--- config.mk ---
export PLATFORM = asap7
export DESIGN_NAME = uart_cmd_ctrl_flat
export DESIGN_NICKNAME = d
export VERILOG_FILES = /design/src/rtl/uart_cmd_pkg.sv /design/src/rtl/uart_cmd_ctrl_if.sv /design/src/rtl/uart_cmd_tx_seq.sv /design/src/rtl/uart_cmd_ctrl.sv /design/src/flat_wrapper.sv
export SDC_FILE = /design/constraint.sdc
export NUM_CORES = 1
export LEC_CHECK = 0
export ABC_AREA = 1
export BUFFER_PORTS_ARGS = -buffer_cell BUFx2_ASAP7_75t_R
export CORE_MARGIN = 3
export CORE_UTILIZATION = 37
export CORNER = TC
export CTS_BUF_LIST = BUFx8_ASAP7_75t_R BUFx16f_ASAP7_75t_R
export DETAILED_ROUTE_END_ITERATION = 6
export PLACE_DENSITY = 0.61
export RECOVER_POWER = 25
export SLEW_MARGIN = 20
export SYNTH_ARGS = -nofsm -noshare
export SYNTH_HDL_FRONTEND = slang
export SYNTH_SLANG_ARGS = --single-unit
--- constraint.sdc ---
# times in ps, capacitances in fF
create_clock -name clk -period 780 [get_ports clk]
set_clock_uncertainty 20 [all_clocks]
set_input_delay 39 -clock clk [delete_from_list [all_inputs] [get_ports clk]]
set_output_delay 39 -clock clk [all_outputs]
set_load 2 [all_outputs]
--- src/rtl/uart_cmd_pkg.sv ---
// Shared command-controller definitions: opcodes, FSM state encoding, operand addresses.
package uart_cmd_pkg;

    localparam logic [7:0] CMD_WR      = 8'hAA;
    localparam logic [7:0] CMD_RD      = 8'hBB;
    localparam logic [7:0] CMD_ALU_OP  = 8'hCC;
    localparam logic [7:0] CMD_ALU_NOP = 8'hDD;

    localparam int OPA_ADDR = 0;
    localparam int OPB_ADDR = 1;

    typedef enum logic [3:0] {
        ST_IDLE,
        ST_WR_ADDR,
        ST_WR_DATA,
        ST_RD_ADDR,
        ST_RD_WAIT,
        ST_OP_A,
        ST_OP_B,
        ST_ALU_FUN,
        ST_ALU_WAIT,
        ST_TX_SEND
    } state_e;

    // States in which an incoming byte belongs to a frame (and may abort it).
    function automatic logic is_rx_state(input logic [3:0] s);
        return !(s inside {ST_RD_WAIT, ST_ALU_WAIT, ST_TX_SEND});
    endfunction

endpackage

--- src/rtl/uart_cmd_ctrl_if.sv ---
// Bundle of RX, register-file, ALU and TX signals around the command controller.
interface uart_cmd_ctrl_if #(
    parameter int DATA_WIDTH = 8,
    parameter int ADDR_WIDTH = 4,
    parameter int ALU_WIDTH  = 16
);
    logic [DATA_WIDTH-1:0] rx_data;
    logic                  rx_data_valid;
    logic                  rx_par_error;
    logic                  rx_stop_error;
    logic [ADDR_WIDTH-1:0] rf_addr;
    logic                  rf_wr_en;
    logic [DATA_WIDTH-1:0] rf_wr_data;
    logic                  rf_rd_en;
    logic [DATA_WIDTH-1:0] rf_rd_data;
    logic                  rf_rd_valid;
    logic [3:0]            alu_fun;
    logic                  alu_en;
    logic [ALU_WIDTH-1:0]  alu_out;
    logic                  alu_out_valid;
    logic [DATA_WIDTH-1:0] tx_data;
    logic                  tx_data_valid;
    logic                  tx_busy;
    logic                  frame_err;

    modport master (
        input  rx_data, rx_data_valid, rx_par_error, rx_stop_error,
        input  rf_rd_data, rf_rd_valid, alu_out, alu_out_valid, tx_busy,
        output rf_addr, rf_wr_en, rf_wr_data, rf_rd_en,
        output alu_fun, alu_en, tx_data, tx_data_valid, frame_err
    );

    modport slave (
        output rx_data, rx_data_valid, rx_par_error, rx_stop_error,
        output rf_rd_data, rf_rd_valid, alu_out, alu_out_valid, tx_busy,
        input  rf_addr, rf_wr_en, rf_wr_data, rf_rd_en,
        input  alu_fun, alu_en, tx_data, tx_data_valid, frame_err
    );
endinterface

--- src/rtl/uart_cmd_tx_seq.sv ---
// Sends 1..2 result bytes (low first) over the TX valid/busy handshake; done pulses after the last byte.
// Request only while tx_busy=0, hold data until busy seen high, next byte only after busy falls.
module uart_cmd_tx_seq #(
    parameter int DATA_WIDTH = 8,
    parameter int ALU_WIDTH  = 16
) (
    input  logic                  clk,
    input  logic                  rst,
    input  logic                  start,
    input  logic [ALU_WIDTH-1:0]  data,
    input  logic [1:0]            nbytes,
    input  logic                  tx_busy,
    output logic [DATA_WIDTH-1:0] tx_data,
    output logic                  tx_data_valid,
    output logic                  done
);
    localparam logic [1:0] T_IDLE      = 2'd0;
    localparam logic [1:0] T_WAIT_FREE = 2'd1;
    localparam logic [1:0] T_HOLD      = 2'd2;
    localparam logic [1:0] T_WAIT_DONE = 2'd3;

    logic [1:0]           state;
    logic [1:0]           left;
    logic [ALU_WIDTH-1:0] shreg;

    always_ff @(posedge clk) begin
        if (rst) begin
            state         <= T_IDLE;
            left          <= '0;
            shreg         <= '0;
            tx_data       <= '0;
            tx_data_valid <= 1'b0;
            done          <= 1'b0;
        end else begin
            done <= 1'b0;
            case (state)
                T_IDLE: if (start) begin
                    shreg <= data;
                    left  <= nbytes;
                    state <= T_WAIT_FREE;
                end
                T_WAIT_FREE: if (!tx_busy) begin
                    tx_data       <= shreg[DATA_WIDTH-1:0];
                    tx_data_valid <= 1'b1;
                    state         <= T_HOLD;
                end
                T_HOLD: if (tx_busy) begin
                    tx_data_valid <= 1'b0;
                    shreg         <= shreg >> DATA_WIDTH;
                    left          <= left - 2'd1;
                    state         <= T_WAIT_DONE;
                end
                default: if (!tx_busy) begin
                    if (left == 2'd0) begin
                        done  <= 1'b1;
                        state <= T_IDLE;
                    end else begin
                        state <= T_WAIT_FREE;
                    end
                end
            endcase
        end
    end
endmodule

--- src/rtl/uart_cmd_ctrl.sv ---
// Decodes UART command frames into register-file writes/reads and ALU runs; strobes 1 cycle after the last byte.
// Results go back through uart_cmd_tx_seq; bytes arriving while waiting or transmitting are dropped.
module uart_cmd_ctrl
    import uart_cmd_pkg::*;
#(
    parameter int DATA_WIDTH = 8,
    parameter int ADDR_WIDTH = 4,
    parameter int ALU_WIDTH  = 16
) (
    input  logic            clk,
    input  logic            rst,
    uart_cmd_ctrl_if.master bus
);
    localparam logic [3:0] IDLE     = ST_IDLE;
    localparam logic [3:0] WR_ADDR  = ST_WR_ADDR;
    localparam logic [3:0] WR_DATA  = ST_WR_DATA;
    localparam logic [3:0] RD_ADDR  = ST_RD_ADDR;
    localparam logic [3:0] RD_WAIT  = ST_RD_WAIT;
    localparam logic [3:0] OP_A     = ST_OP_A;
    localparam logic [3:0] OP_B     = ST_OP_B;
    localparam logic [3:0] ALU_FUN  = ST_ALU_FUN;
    localparam logic [3:0] ALU_WAIT = ST_ALU_WAIT;
    localparam logic [3:0] TX_SEND  = ST_TX_SEND;

    logic [3:0]            state;
    logic [ADDR_WIDTH-1:0] addr_q;
    logic [ALU_WIDTH-1:0]  result;
    logic [1:0]            nbytes;
    logic                  tx_start;
    logic                  tx_done;
    logic                  rx_bad;
    logic                  rx_vld;

    assign rx_bad = bus.rx_par_error | bus.rx_stop_error;
    assign rx_vld = bus.rx_data_valid;

    always_ff @(posedge clk) begin
        if (rst) begin
            state          <= IDLE;
            addr_q         <= '0;
            result         <= '0;
            nbytes         <= '0;
            tx_start       <= 1'b0;
            bus.rf_addr    <= '0;
            bus.rf_wr_en   <= 1'b0;
            bus.rf_wr_data <= '0;
            bus.rf_rd_en   <= 1'b0;
            bus.alu_fun    <= '0;
            bus.alu_en     <= 1'b0;
            bus.frame_err  <= 1'b0;
        end else begin
            bus.rf_wr_en  <= 1'b0;
            bus.rf_rd_en  <= 1'b0;
            bus.alu_en    <= 1'b0;
            bus.frame_err <= 1'b0;
            tx_start      <= 1'b0;
            // A corrupted byte kills the frame before any strobe can fire.
            if (rx_vld && rx_bad && is_rx_state(state)) begin
                bus.frame_err <= 1'b1;
                state         <= IDLE;
            end else begin
                case (state)
                    IDLE: if (rx_vld) begin
                        case (bus.rx_data)
                            CMD_WR:      state <= WR_ADDR;
                            CMD_RD:      state <= RD_ADDR;
                            CMD_ALU_OP:  state <= OP_A;
                            CMD_ALU_NOP: state <= ALU_FUN;
                            default:     bus.frame_err <= 1'b1;
                        endcase
                    end
                    WR_ADDR: if (rx_vld) begin
                        addr_q <= bus.rx_data[ADDR_WIDTH-1:0];
                        state  <= WR_DATA;
                    end
                    WR_DATA: if (rx_vld) begin
                        bus.rf_addr    <= addr_q;
                        bus.rf_wr_data <= bus.rx_data;
                        bus.rf_wr_en   <= 1'b1;
                        state          <= IDLE;
                    end
                    RD_ADDR: if (rx_vld) begin
                        bus.rf_addr  <= bus.rx_data[ADDR_WIDTH-1:0];
                        bus.rf_rd_en <= 1'b1;
                        state        <= RD_WAIT;
                    end
                    RD_WAIT: if (bus.rf_rd_valid) begin
                        result   <= ALU_WIDTH'(bus.rf_rd_data);
                        nbytes   <= 2'd1;
                        tx_start <= 1'b1;
                        state    <= TX_SEND;
                    end
                    OP_A: if (rx_vld) begin
                        bus.rf_addr    <= ADDR_WIDTH'(OPA_ADDR);
                        bus.rf_wr_data <= bus.rx_data;
                        bus.rf_wr_en   <= 1'b1;
                        state          <= OP_B;
                    end
                    OP_B: if (rx_vld) begin
                        bus.rf_addr    <= ADDR_WIDTH'(OPB_ADDR);
                        bus.rf_wr_data <= bus.rx_data;
                        bus.rf_wr_en   <= 1'b1;
                        state          <= ALU_FUN;
                    end
                    ALU_FUN: if (rx_vld) begin
                        bus.alu_fun <= bus.rx_data[3:0];
                        bus.alu_en  <= 1'b1;
                        state       <= ALU_WAIT;
                    end
                    ALU_WAIT: if (bus.alu_out_valid) begin
                        result   <= bus.alu_out;
                        nbytes   <= 2'd2;
                        tx_start <= 1'b1;
                        state    <= TX_SEND;
                    end
                    TX_SEND: if (tx_done) state <= IDLE;
                    default: state <= IDLE;
                endcase
            end
        end
    end

    uart_cmd_tx_seq #(
        .DATA_WIDTH (DATA_WIDTH),
        .ALU_WIDTH  (ALU_WIDTH)
    ) u_tx_seq (
        .clk           (clk),
        .rst           (rst),
        .start         (tx_start),
        .data          (result),
        .nbytes        (nbytes),
        .tx_busy       (bus.tx_busy),
        .tx_data       (bus.tx_data),
        .tx_data_valid (bus.tx_data_valid),
        .done          (tx_done)
    );
endmodule

--- src/flat_wrapper.sv ---
// flat-port wrapper written by rule: the top's interface ports become plain ports
module uart_cmd_ctrl_flat import uart_cmd_pkg::*;
#(
    parameter int DATA_WIDTH = 8,
    parameter int ADDR_WIDTH = 4,
    parameter int ALU_WIDTH  = 16
)
  (clk, rst, bus_rx_data, bus_rx_data_valid, bus_rx_par_error, bus_rx_stop_error, bus_rf_rd_data, bus_rf_rd_valid, bus_alu_out, bus_alu_out_valid, bus_tx_busy, bus_rf_addr, bus_rf_wr_en, bus_rf_wr_data, bus_rf_rd_en, bus_alu_fun, bus_alu_en, bus_tx_data, bus_tx_data_valid, bus_frame_err);
  uart_cmd_ctrl_if #(.DATA_WIDTH(DATA_WIDTH), .ADDR_WIDTH(ADDR_WIDTH), .ALU_WIDTH(ALU_WIDTH)) bus_i ();
  input  logic clk;
  input  logic rst;
  input wire logic [$bits(bus_i.rx_data)-1:0] bus_rx_data;
  input wire logic [$bits(bus_i.rx_data_valid)-1:0] bus_rx_data_valid;
  input wire logic [$bits(bus_i.rx_par_error)-1:0] bus_rx_par_error;
  input wire logic [$bits(bus_i.rx_stop_error)-1:0] bus_rx_stop_error;
  input wire logic [$bits(bus_i.rf_rd_data)-1:0] bus_rf_rd_data;
  input wire logic [$bits(bus_i.rf_rd_valid)-1:0] bus_rf_rd_valid;
  input wire logic [$bits(bus_i.alu_out)-1:0] bus_alu_out;
  input wire logic [$bits(bus_i.alu_out_valid)-1:0] bus_alu_out_valid;
  input wire logic [$bits(bus_i.tx_busy)-1:0] bus_tx_busy;
  output wire logic [$bits(bus_i.rf_addr)-1:0] bus_rf_addr;
  output wire logic [$bits(bus_i.rf_wr_en)-1:0] bus_rf_wr_en;
  output wire logic [$bits(bus_i.rf_wr_data)-1:0] bus_rf_wr_data;
  output wire logic [$bits(bus_i.rf_rd_en)-1:0] bus_rf_rd_en;
  output wire logic [$bits(bus_i.alu_fun)-1:0] bus_alu_fun;
  output wire logic [$bits(bus_i.alu_en)-1:0] bus_alu_en;
  output wire logic [$bits(bus_i.tx_data)-1:0] bus_tx_data;
  output wire logic [$bits(bus_i.tx_data_valid)-1:0] bus_tx_data_valid;
  output wire logic [$bits(bus_i.frame_err)-1:0] bus_frame_err;
  assign bus_i.rx_data = bus_rx_data;
  assign bus_i.rx_data_valid = bus_rx_data_valid;
  assign bus_i.rx_par_error = bus_rx_par_error;
  assign bus_i.rx_stop_error = bus_rx_stop_error;
  assign bus_i.rf_rd_data = bus_rf_rd_data;
  assign bus_i.rf_rd_valid = bus_rf_rd_valid;
  assign bus_i.alu_out = bus_alu_out;
  assign bus_i.alu_out_valid = bus_alu_out_valid;
  assign bus_i.tx_busy = bus_tx_busy;
  assign bus_rf_addr = bus_i.rf_addr;
  assign bus_rf_wr_en = bus_i.rf_wr_en;
  assign bus_rf_wr_data = bus_i.rf_wr_data;
  assign bus_rf_rd_en = bus_i.rf_rd_en;
  assign bus_alu_fun = bus_i.alu_fun;
  assign bus_alu_en = bus_i.alu_en;
  assign bus_tx_data = bus_i.tx_data;
  assign bus_tx_data_valid = bus_i.tx_data_valid;
  assign bus_frame_err = bus_i.frame_err;
  uart_cmd_ctrl #(.DATA_WIDTH(DATA_WIDTH), .ADDR_WIDTH(ADDR_WIDTH), .ALU_WIDTH(ALU_WIDTH)) u_core (.clk(clk), .rst(rst), .bus(bus_i));
endmodule
==> results of run 1 <==
[worst max-delay path, stage by stage (launching register included)]
cell,delay [ps]
DFFHQNx1,81
INVx5,20
NAND2x1,22
AO21x2,47
AOI21x1,75
NAND2x2,60
AND2x2,41
NOR2x2,10
[metrics by stage]
stage / power, mW / cell area, um2 / hold WS [ps] / worst slack (ps)
after floorplan: 0.132 / 61.5 / 26.2 / 465
after global placement: 0.137 / 67.2 / 32.3 / 389
after detailed placement: 0.137 / 67.2 / 32.1 / 381
after CTS: 0.243 / 70.4 / 0.734 / 384
after global routing: 0.248 / 70.5 / 0.0598 / 368
final: 0.242 / 70.5 / 1.02 / 383
[synth_stat cells, types with 3 or more instances]
cell	n
DFFHQNx1	77
INVx1	73
AO21x1	41
AOI21x1	38
OAI21x1	38
NAND2x1	36
NOR2x1	35
OA21x2	34
AND2x2	27
AND3x1	21
BUFx2	16
NAND3x1	10
NOR2x2	10
AO22x1	8
NAND2x2	7
AND2x4	6
BUFx6f	4
BUFx3	3
OR3x1	3
[registers in the layout, summed over array words and instances, names as in the netlist, 2 cells and up]
signal                   cells
u_core.u_tx_seq.tx_data      8
u_core.state                 4
u_core.u_tx_seq.left         2
u_core.result               16
u_core.bus.rf_addr           4
u_core.u_tx_seq.state        2
u_core.addr_q                4
u_core.u_tx_seq.shreg       16
u_core.bus.rf_wr_data        8
u_core.bus.alu_fun           4
u_core.nbytes                2
[worst paths after layout]
check	start	to	cells after the start
max	u_core.state[2]	u_core.bus.rf_wr_data[6]	7
min	bus_alu_out[11]	u_core.result[11]	3
max reg2reg	u_core.state[2]	u_core.bus.rf_wr_data[6]	7
min reg2reg	u_core.u_tx_seq.shreg[7]	u_core.u_tx_seq.tx_data[7]	1
[area by class of cell]
cell class	instances	area share
flip-flops and latches	77	0.318
repair buffers	77	0.0798
clock buffers	11	0.0314
clock inverters	5	0.00765
multi-input cells	322	0.476
inverters	76	0.0486
well taps	92	0.0380
[metal layers]
| metal | GRT usage | wire length [um] | vias to the layer above | share of wire |
|---|---|---|---|---|
| M1 | - | - | 1742 | - |
| M2 | 0.0893 | 488 | 2093 | 0.40 |
| M5 | 0.0268 | 107 | 0 | 0.087 |
| M6 | 0 | 0 | 0 | 0 |
| M3 | 0.0773 | 552 | 144 | 0.45 |
| M7 | 0 | 0 | - | 0 |
| M4 | 0.0137 | 83 | 66 | 0.067 |
[power groups by stage]
stage	registers (mW)	logic [mW]	clock network [mW]
3_3_place_gp	0.121	0.0154	0
5_1_grt	0.117	0.0169	0.114
4_1_cts	0.117	0.0161	0.110
6_report	0.117	0.0160	0.109
2_1_floorplan	0.121	0.0112	0
3_5_place_dp	0.121	0.0156	0
[cell families (layout without fill, tap and decap cells)]
family	count (synthesis)	after routing	share of synthesized area
xor+xnor	1	1	0.00261
simple gates	159	159	0.261
buf+inv	99	169	0.0883
compound gates	162	162	0.283
flops	77	77	0.365
==> insert_results.sql, run 1 <==
INSERT INTO impl_metrics (metric_group, metric, value, unit) VALUES
('cells_and_area', 'post-route-util', '0.442', ''),
('cts', 'cts-resized-gates', '0', ''),
('timing', 'finalSetupViolCount', '0', ''),
('cells_and_area', 'sequential_cell_area', '22.5', 'um2'),
('cts', 'worst_setup_hold_path_clk_slew', '19', 'ps'),
('synthesis', 'synth_top_area_share', '0.365', ''),
('power', 'switching_share', '0.240', ''),
('cts', 'cts-root-to-sink-buffers', '2', ''),
('cts', 'tritoncts.num_buffers', '9', ''),
('timing', 'fin_setup_tns', '0', 'ps'),
('grt', 'wire_length_of_the_first_global_routing_pass', '1950', 'um'),
('route', 'aggregate_routed_wire_length', '1230', 'um'),
('power', 'power_switching', '58.0', 'uW'),
('timing', 'tightest_slew', '205', 'ps'),
('job', 'max_cap_viol_count', '0', ''),
('timing', 'final.min_clock_period', '397', 'ps'),
('synthesis', 'synth_top_flop_cell', 'DFFHQNx1', ''),
('cells_and_area', 'antenna_cells_inserted', '0', ''),
('grt', 'gr-usage-all-layers', '0.0422', ''),
('placed_design', 'port_buffers', '68', ''),
('cells_and_area', 'layout-area-overhead-vs-synth', '14.8', '%'),
('power', 'p_clk_frac', '0.450', ''),
('floorplanning', 'height_of_the_die', '18.9', 'um'),
('cts', 'worst_skew_pair.late_latency', '55', 'ps'),
('power', 'pwr-share-comb', '0.066', ''),
('synthesis', 'syn_nets', '538', ''),
('power', 'p_int', '184', 'uW'),
('min_path', 'hold_path.class', 'in2reg', ''),
('synthesis', 'ys_warn_count', '1', ''),
('floorplanning', 'std_cell_rows', '46', ''),
('route', 'drtAntennaViolNets', '0', ''),
('placed_design', 'placed_cells_incl_taps', '636', ''),
('timing', 'final-max-slew-violation-count', '0', ''),
('route', 'post_drt_wl_per_cell', '1.87', 'um'),
('synthesis', 'synth_sequential_area_ratio', '0.365', ''),
('route', 'route.vias.total', '4045', ''),
('power', 'irDropWorstVdd', '1.09', 'mV'),
('critical_path', 'worst_path_class_setup', 'reg2reg', ''),
('critical_path', 'arrival', '419', 'ps'),
('synthesis', 'yosysTopAreaCell', 'DFFHQNx1', ''),
('placed_design', 'gpl.final_weighted_congestion', '0.535', ''),
('route', 'drc', '0', ''),
('cells_and_area', 'final.fill_count', '837', ''),
('synthesis', 'ys_ff_latch', '77', ''),
('cts', 'postCtsHoldBufs', '6', ''),
('cells_and_area', 'layout_common_cells', '77 x DFFHQNx1, 76 x BUFx2, 72 x INVx1', ''),
('timing', 'maxClockFrequency', '2520', 'MHz'),
('synthesis', 'postSynthCellCount', '498', ''),
('floorplanning', 'die-area', '357', 'um2'),
('grt', 'first_global_vias', '3976', ''),
('power', 'power_density', '3430', 'nW/um2'),
('cells_and_area', 'stdcell_count', '660', ''),
('cts', 'htreeDepth', '3', ''),
('power', 'power.leakage', '68.6', 'nW'),
('timing', 'max-slew-margin-rel', '0.358', ''),
('cells_and_area', 'final_net_count', '603', ''),
('cts', 'clock-sinks', '77', ''),
('synthesis', 'netlist_area', '61.5', 'um2'),
('cts', 'tritoncts', 'built', ''),
('placed_design', 'dp.final_hpwl', '1000', 'um'),
('synthesis', 'synth_async_sr_flop_share', '0', ''),
('outcome', 'outcome', 'finished, final reports clean', ''),
('route', 'post_drt_via_cell_ratio', '6.13', ''),
('floorplanning', 'fp.dieW', '18.9', 'um'),
('cts', 'root_driver', 'BUFx8', ''),
('timing', 'layout_worst_path_cycle_share', '0.510', ''),
('grt', 'grt.overflow.total', '0', ''),
('synthesis', 'synth_area_leaders', 'DFFHQNx1 37%, AOI21x1 7.2%, OAI21x1 7.2%', ''),
('critical_path', 'setup.reg_to_reg.worst_slack', '383', 'ps'),
('synthesis', 'number_of_distinct_library_cells_after_synthesis', '28', ''),
('critical_path', 'crit_fanout', '17', '');
No activity file was read; power rests on OpenSTA's default activity.
==> run 2, diff against run 1 <==
--- a/config.mk
+++ b/config.mk
@@ -12,7 +12,7 @@
 export CORNER = TC
 export CTS_BUF_LIST = BUFx8_ASAP7_75t_R BUFx16f_ASAP7_75t_R
 export DETAILED_ROUTE_END_ITERATION = 6
-export PLACE_DENSITY = 0.61
+export PLACE_DENSITY = 0.63
 export RECOVER_POWER = 25
 export SLEW_MARGIN = 20
 export SYNTH_ARGS = -nofsm -noshare
==> constraint.sdc (replaced) <==
# times in ps, capacitances in fF
create_clock -name clk -period 350 [get_ports clk]
set_clock_uncertainty 20 [all_clocks]
set_input_delay 17.5 -clock clk [delete_from_list [all_inputs] [get_ports clk]]
set_output_delay 17.5 -clock clk [all_outputs]
set_load 2 [all_outputs]
==> insert_results.sql, run 2 (synthesis gave the netlist of run 1 again) <==
INSERT INTO impl_metrics (metric_group, metric, value, unit) VALUES
('grt', 'grt_start_max_net_pins', '33', ''),
('critical_path', 'crit_chain', 'INVx5 > NAND2x1 > AO21x2 > AOI21x1 > NAND2x2 > AND2x2 > NOR2x1', ''),
('timing', 'worst_slack', '24.7', 'ps'),
('timing', 'final-max-slew-violation-count', '0', ''),
('cts', 'cts-root-to-sink-buffers', '2', ''),
('min_path', 'hold_path.class', 'in2reg', ''),
('floorplanning', 'floorplan.initialDensity', '0.385', ''),
('route', 'drc', '0', ''),
('placed_design', 'dp.final_hpwl', '1020', 'um'),
('min_path', 'hold_path_startpoint', 'bus_rx_data[1]', ''),
('floorplanning', 'height_of_the_die', '18.9', 'um'),
('critical_path', 'timing.rr.start', 'u_core.state[2]', ''),
('critical_path', 'timing.reg2reg.worst_path_depth', '7', ''),
('route', 'drtAntennaViolNets', '0', ''),
('critical_path', 'critPathLaunch', 'u_core.state[2]', ''),
('timing', 'finalSetupViolCount', '0', ''),
('cells_and_area', 'layout-drive-gt1-share', '0.386', ''),
('route', 'post_drt_via_cell_ratio', '6.24', ''),
('cells_and_area', 'layout-area-overhead-vs-synth', '21.2', '%'),
('critical_path', 'worst_path_max_delay_cell', 'DFFHQNx1', ''),
('min_path', 'hold-path-cell-count', '4', ''),
('cells_and_area', 'stdcell_count', '717', ''),
('timing', 'fin_setup_tns', '0', 'ps'),
('critical_path', 'critical_path_cell_count', '7', ''),
('critical_path', 'critPathBufInv', '1', ''),
('cts', 'tritoncts.num_buffers', '9', ''),
('grt', 'gr-usage-all-layers', '0.0453', ''),
('cells_and_area', 'multiInputGateArea', '33.6', 'um2'),
('power', 'irDropWorstVdd', '1.88', 'mV'),
('critical_path', 'critical_path.max_stage_delay', '82', 'ps'),
('floorplanning', 'std_cell_rows', '46', ''),
('route', 'drt_pre_antenna_iters', '4', ''),
('power', 'power.leakage', '72.6', 'nW'),
('critical_path', 'worstSetupEndpointType', 'flop', ''),
('floorplanning', 'boundaryPins', '69', ''),
('timing', 'final.min_clock_period', '325', 'ps'),
('placed_design', 'placed_cells_incl_taps', '645', ''),
('cells_and_area', 'layout_common_cells', '124 x BUFx2, 77 x DFFHQNx1, 72 x INVx1', ''),
('placed_design', 'port_buffers', '68', ''),
('route', 'drt_iter0_markers', '82', ''),
('cells_and_area', 'finalInstanceArea', '74.5', 'um2'),
('cts', 'postCtsSetupBuffers', '0', ''),
('cts', 'clock-sinks', '77', ''),
('critical_path', 'worst_path_class_setup', 'reg2reg', ''),
('critical_path', 'crit-reg2reg-capture', 'u_core.bus.rf_wr_data[3]', ''),
('route', 'route.vias.total', '4473', ''),
('cts', 'root_driver', 'BUFx8', ''),
('timing', 'rsz0062_at_grt', 'false', ''),
('critical_path', 'startpoint_type', 'flop', ''),
('grt', 'grt.overflow.total', '0', ''),
('min_path', 'min_delay_worst_endpoint', 'u_core.bus.alu_fun[1]', ''),
('grt', 'wire_length_of_the_first_global_routing_pass', '2110', 'um'),
('cts', 'worst_skew_pair.late_latency', '54', 'ps'),
('timing', 'hold_viol_final', '0', ''),
('cts', 'htreeDepth', '3', ''),
('grt', 'first_global_vias', '4307', ''),
('cells_and_area', 'final.fill_count', '818', ''),
('placed_design', 'placed_cell_area', '68.0', 'um2'),
('outcome', 'outcome', 'finished, final reports clean', ''),
('timing', 'max-slew-margin-rel', '0.602', ''),
('critical_path', 'worst_path_dominant_cell_family', 'simple AND/OR/NAND/NOR gates', ''),
('critical_path', 'worst_ep_required_time', '371', 'ps'),
('placed_design', 'gpl.final_weighted_congestion', '0.559', ''),
('power', 'power_density', '6810', 'nW/um2'),
('critical_path', 'setup.reg_to_reg.worst_slack', '25', 'ps'),
('cts', 'cts-resized-gates', '0', ''),
('power', 'design_power_total', '507', 'uW'),
('cts', 'worst_setup_hold_path_clk_slew', '18', 'ps'),
('cells_and_area', 'reg_top3', 'u_core.result (16), u_core.u_tx_seq.shreg (16)', ''),
('critical_path', 'arrival', '346', 'ps'),
('timing', 'tightest_slew', '127', 'ps'),
('job', 'max_cap_viol_count', '0', ''),
('cells_and_area', 'mostFrequentLayoutCell', 'BUFx2', ''),
('floorplanning', 'fp.dieW', '18.9', 'um'),
('timing', 'maxClockFrequency', '3070', 'MHz'),
('cells_and_area', 'sequential_cell_area', '22.5', 'um2'),
('floorplanning', 'fp.coreArea', '160', 'um2'),
('cts', 'tritoncts', 'built', ''),
('critical_path', 'crit_fanout', '17', ''),
('route', 'aggregate_routed_wire_length', '1330', 'um'),
('placed_design', 'detailedPlace.worstSlack', '23.4', 'ps'),
('timing', 'layout_worst_path_cycle_share', '0.929', ''),
('route', 'post_drt_wl_per_cell', '1.85', 'um'),
('floorplanning', 'die-area', '357', 'um2'),
('cells_and_area', 'final_net_count', '660', ''),
('cells_and_area', 'post-route-util', '0.467', ''),
('cells_and_area', 'antenna_cells_inserted', '0', ''),
('timing', 'timing.hold.ws', '1.76', 'ps');
## run 2: changes by cell type in the layout (fill, tap and decap cells not counted)
cell | previous run | this run
BUFx16f | 2 | 0
BUFx2 | 76 | 124
BUFx3 | 1 | 9
BUFx6f | 0 | 1
CKINVDCx6p67 | 0 | 1
INVx2 | 3 | 5
INVx3 | 1 | 2
INVx6 | 1 | 0
INVx8 | 1 | 0
## run 2: worst register-to-register path: stages, from the launching register on
cell	delay, ps
DFFHQNx1	82
INVx5	21
NAND2x1	23
AO21x2	34
AOI21x1	37
NAND2x2	46
AND2x2	38
NOR2x1	11
## run 2: how the worst max path moves through the flow
stage | slack [ps] | end
5_1_grt | 13 | u_core.state[0]
4_1_cts | 26 | u_core.bus.rf_wr_data[6]
3_3_place_gp | 29 | u_core.bus.rf_wr_data[6]
2_1_floorplan | 35 | u_core.bus.rf_addr[0]
3_5_place_dp | 23 | u_core.bus.rf_wr_data[6]
6_report | 25 | u_core.bus.rf_wr_data[3]
## run 2: repair_timing
item,CTS,global route
hold endpoints to repair,36,0
endpoints found under the setup margin,0,0
hold buffers,56,0
## run 2: layer usage
metal,routed length [um],global-route usage,vias to the layer above
M7,0,0,-
M6,0,0,0
M5,111,0.0276,2
M4,93,0.0121,79
M3,610,0.0864,200
M2,510,0.0947,2336
M1,-,-,1856
## run 2: layout make-up
cell class              instances  area share
multi-input cells             322       0.451
flip-flops and latches         77       0.301
inverters                      76      0.0460
repair buffers                134       0.134
clock buffers                   9      0.0211
clock inverters                 7      0.0110
well taps                      92      0.0360
## run 2: where the power goes
group	leakage (nW)	total [mW]	switching, mW	internal (mW)
clock	2.84	0.201	0.104	0.0974
sequential	16.8	0.261	0.000158	0.261
combinational	52.9	0.0452	0.0244	0.0208
==> run 3, diff against run 2 <==
--- a/config.mk
+++ b/config.mk
@@ -12,6 +12,7 @@
 export CORNER = TC
 export CTS_BUF_LIST = BUFx8_ASAP7_75t_R BUFx16f_ASAP7_75t_R
 export DETAILED_ROUTE_END_ITERATION = 6
+export GPL_TIMING_DRIVEN = 0
 export PLACE_DENSITY = 0.63
 export RECOVER_POWER = 25
 export SLEW_MARGIN = 20
==> insert_results.sql, run 3 (synthesis gave the netlist of run 1 again) <==
INSERT INTO impl_metrics (metric_group, metric, value, unit) VALUES
('route', 'drc', '0', ''),
('cells_and_area', 'sequential_cell_area', '22.5', 'um2'),
('min_path', 'hold_path.class', 'in2reg', ''),
('cells_and_area', 'layout-area-overhead-vs-synth', '24.1', '%'),
('placed_design', 'placed_cell_area', '68.7', 'um2'),
('timing', 'hold_viol_final', '0', ''),
('floorplanning', 'die-area', '357', 'um2'),
('cells_and_area', 'final_net_count', '676', ''),
('timing', 'fin_setup_tns', '0', 'ps'),
('route', 'post_drt_via_cell_ratio', '6.13', ''),
('critical_path', 'startpoint_type', 'flop', ''),
('cts', 'root_driver', 'BUFx8', ''),
('route', 'route.vias.total', '4495', ''),
('grt', 'grt_start_max_net_pins', '16', ''),
('cts', 'htreeDepth', '3', ''),
('timing', 'finalSetupViolCount', '0', ''),
('floorplanning', 'fp.dieW', '18.9', 'um'),
('timing', 'worst_slack', '11.1', 'ps'),
('floorplanning', 'floorplan.initialDensity', '0.385', ''),
('timing', 'rsz0062_at_grt', 'false', ''),
('grt', 'first_global_vias', '4376', ''),
('route', 'm4_length', '87', 'um'),
('timing', 'final.min_clock_period', '339', 'ps'),
('grt', 'grt.overflow.total', '0', ''),
('outcome', 'outcome', 'finished, final reports clean', ''),
('critical_path', 'arrival', '363', 'ps'),
('critical_path', 'critPathBufInv', '3', ''),
('timing', 'final-max-slew-violation-count', '0', ''),
('cells_and_area', 'post-route-util', '0.478', ''),
('route', 'drt_iter0_markers', '70', ''),
('route', 'post_drt_wl_per_cell', '1.87', 'um'),
('cells_and_area', 'final.fill_count', '884', ''),
('critical_path', 'cpMostUsedCell', 'NAND2x2', ''),
('cts', 'tritoncts', 'built', ''),
('floorplanning', 'std_cell_rows', '46', ''),
('grt', 'wire_length_of_the_first_global_routing_pass', '2160', 'um'),
('floorplanning', 'boundaryPins', '69', ''),
('cells_and_area', 'layout-drive-gt1-share', '0.402', ''),
('power', 'power_density', '7060', 'nW/um2'),
('critical_path', 'worst_path_dominant_cell_family', 'simple AND/OR/NAND/NOR gates', ''),
('timing', 'tightest_slew', '98.4', 'ps'),
('timing', 'max-slew-margin-rel', '0.693', ''),
('power', 'power.leakage', '75.5', 'nW'),
('cts', 'worst_skew_pair.late_latency', '56', 'ps'),
('timing', 'timing.hold.ws', '0.337', 'ps'),
('power', 'switching_share', '0.255', ''),
('critical_path', 'crit_fanout', '10', ''),
('cts', 'tritoncts.num_buffers', '9', ''),
('cells_and_area', 'layout_common_cells', '141 x BUFx2, 75 x DFFHQNx1, 73 x INVx1', ''),
('timing', 'layout_worst_path_cycle_share', '0.968', ''),
('cells_and_area', 'stdcell_count', '733', ''),
('route', 'wl_m2', '542', 'um'),
('cells_and_area', 'multiInputGateArea', '33.6', 'um2'),
('critical_path', 'critical_path.max_stage_delay', '81', 'ps'),
('route', 'drtAntennaViolNets', '0', ''),
('route', 'wl_m3', '628', 'um'),
('cts', 'cts-root-to-sink-buffers', '2', ''),
('power', 'p_clk_frac', '0.427', ''),
('timing', 'maxClockFrequency', '2950', 'MHz'),
('cts', 'clock-sinks', '77', ''),
('critical_path', 'crit_chain', 'INVx5 > NOR2x2 > NAND2x2 > AND2x4 > AOI21x1 > NAND2x2 > BUFx6f > OAI21x1 > BUFx2 > NOR2x1', ''),
('cells_and_area', 'mostFrequentLayoutCell', 'BUFx2', ''),
('placed_design', 'dp.final_hpwl', '1060', 'um'),
('critical_path', 'setup.reg_to_reg.worst_slack', '11', 'ps'),
('power', 'pwr-share-comb', '0.089', ''),
('job', 'max_cap_viol_count', '0', ''),
('cells_and_area', 'antenna_cells_inserted', '0', ''),
('critical_path', 'worst_path_class_setup', 'reg2reg', ''),
('placed_design', 'port_buffers', '62', ''),
('placed_design', 'placed_cells_incl_taps', '652', ''),
('power', 'power_frac_seq', '0.484', ''),
('grt', 'gr-usage-all-layers', '0.0468', ''),
('power', 'power_switching', '137', 'uW'),
('critical_path', 'worst_ep_required_time', '374', 'ps'),
('floorplanning', 'fp.coreArea', '160', 'um2'),
('floorplanning', 'height_of_the_die', '18.9', 'um'),
('power', 'design_power_total', '538', 'uW'),
('placed_design', 'gpl.final_weighted_congestion', '0.558', ''),
('placed_design', 'detailedPlace.worstSlack', '10.9', 'ps'),
('critical_path', 'worstSetupEndpointType', 'flop', ''),
('critical_path', 'worst_path_max_delay_cell', 'DFFHQNx2', ''),
('cells_and_area', 'reg_top3', 'u_core.result (16), u_core.u_tx_seq.shreg (16)', ''),
('power', 'p_int', '401', 'uW'),
('power', 'irDropWorstVdd', '2.08', 'mV'),
('cells_and_area', 'finalInstanceArea', '76.3', 'um2'),
('route', 'aggregate_routed_wire_length', '1370', 'um'),
('route', 'drt_pre_antenna_iters', '3', ''),
('cts', 'worst_setup_hold_path_clk_slew', '18', 'ps');
-- run 3: cell count changes in the layout (fill, tap and decap cells not counted), sizes merged --
cell	delta
INV	-1
BUF	+17
-- run 3: final timing paths --
path	startpoint	to	depth (start not counted)
worst max-delay path	u_core.state[2]	u_core.bus.rf_wr_data[7]	10
worst min register to register	u_core.u_tx_seq.shreg[1]	u_core.u_tx_seq.tx_data[1]	1
worst min-delay path	bus_rx_data[0]	u_core.addr_q[0]	4
worst max register to register	u_core.state[2]	u_core.bus.rf_wr_data[7]	10
-- run 3: repair_timing --
item | in CTS | in global routing
hold buffers | 63 | 0
resized for setup | 0 | 2
endpoints found under the hold margin | 39 | 0
endpoints found under the setup margin | 0 | 2
setup buffers | 0 | 2
-- run 3: routing by layer --
layer / up-vias / share of wire / track usage
M1: 1888 / - / -
M2: 2347 / 0.40 / 0.0988
M3: 186 / 0.46 / 0.0885
M4: 74 / 0.064 / 0.0141
M5: 0 / 0.081 / 0.0271
M6: 0 / 0 / 0
M7: - / 0 / 0
-- run 3: final cells by class --
class	count	share of cell area
inverters	76	0.0447
clock inverters	6	0.0111
well taps	92	0.0352
repair buffers	127	0.123
clock buffers	10	0.0249
plain buffers	23	0.0264
flip-flops and latches	77	0.295
multi-input cells	322	0.440
-- run 3: power by group through the flow --
stage / Clock, mW / Sequential [mW] / Combinational, mW
floorplan: 0 / 0.270 / 0.0250
finish: 0.230 / 0.260 / 0.0476
global placement: 0 / 0.270 / 0.0354
detailed placement: 0 / 0.270 / 0.0359
CTS: 0.233 / 0.261 / 0.0476
global route: 0.242 / 0.260 / 0.0500
-- run 3: worst min-delay path, cell delays in order --
cell     delay (ps)
BUFx2            15
BUFx2            27
NAND3x1          20
AOI21x1          10
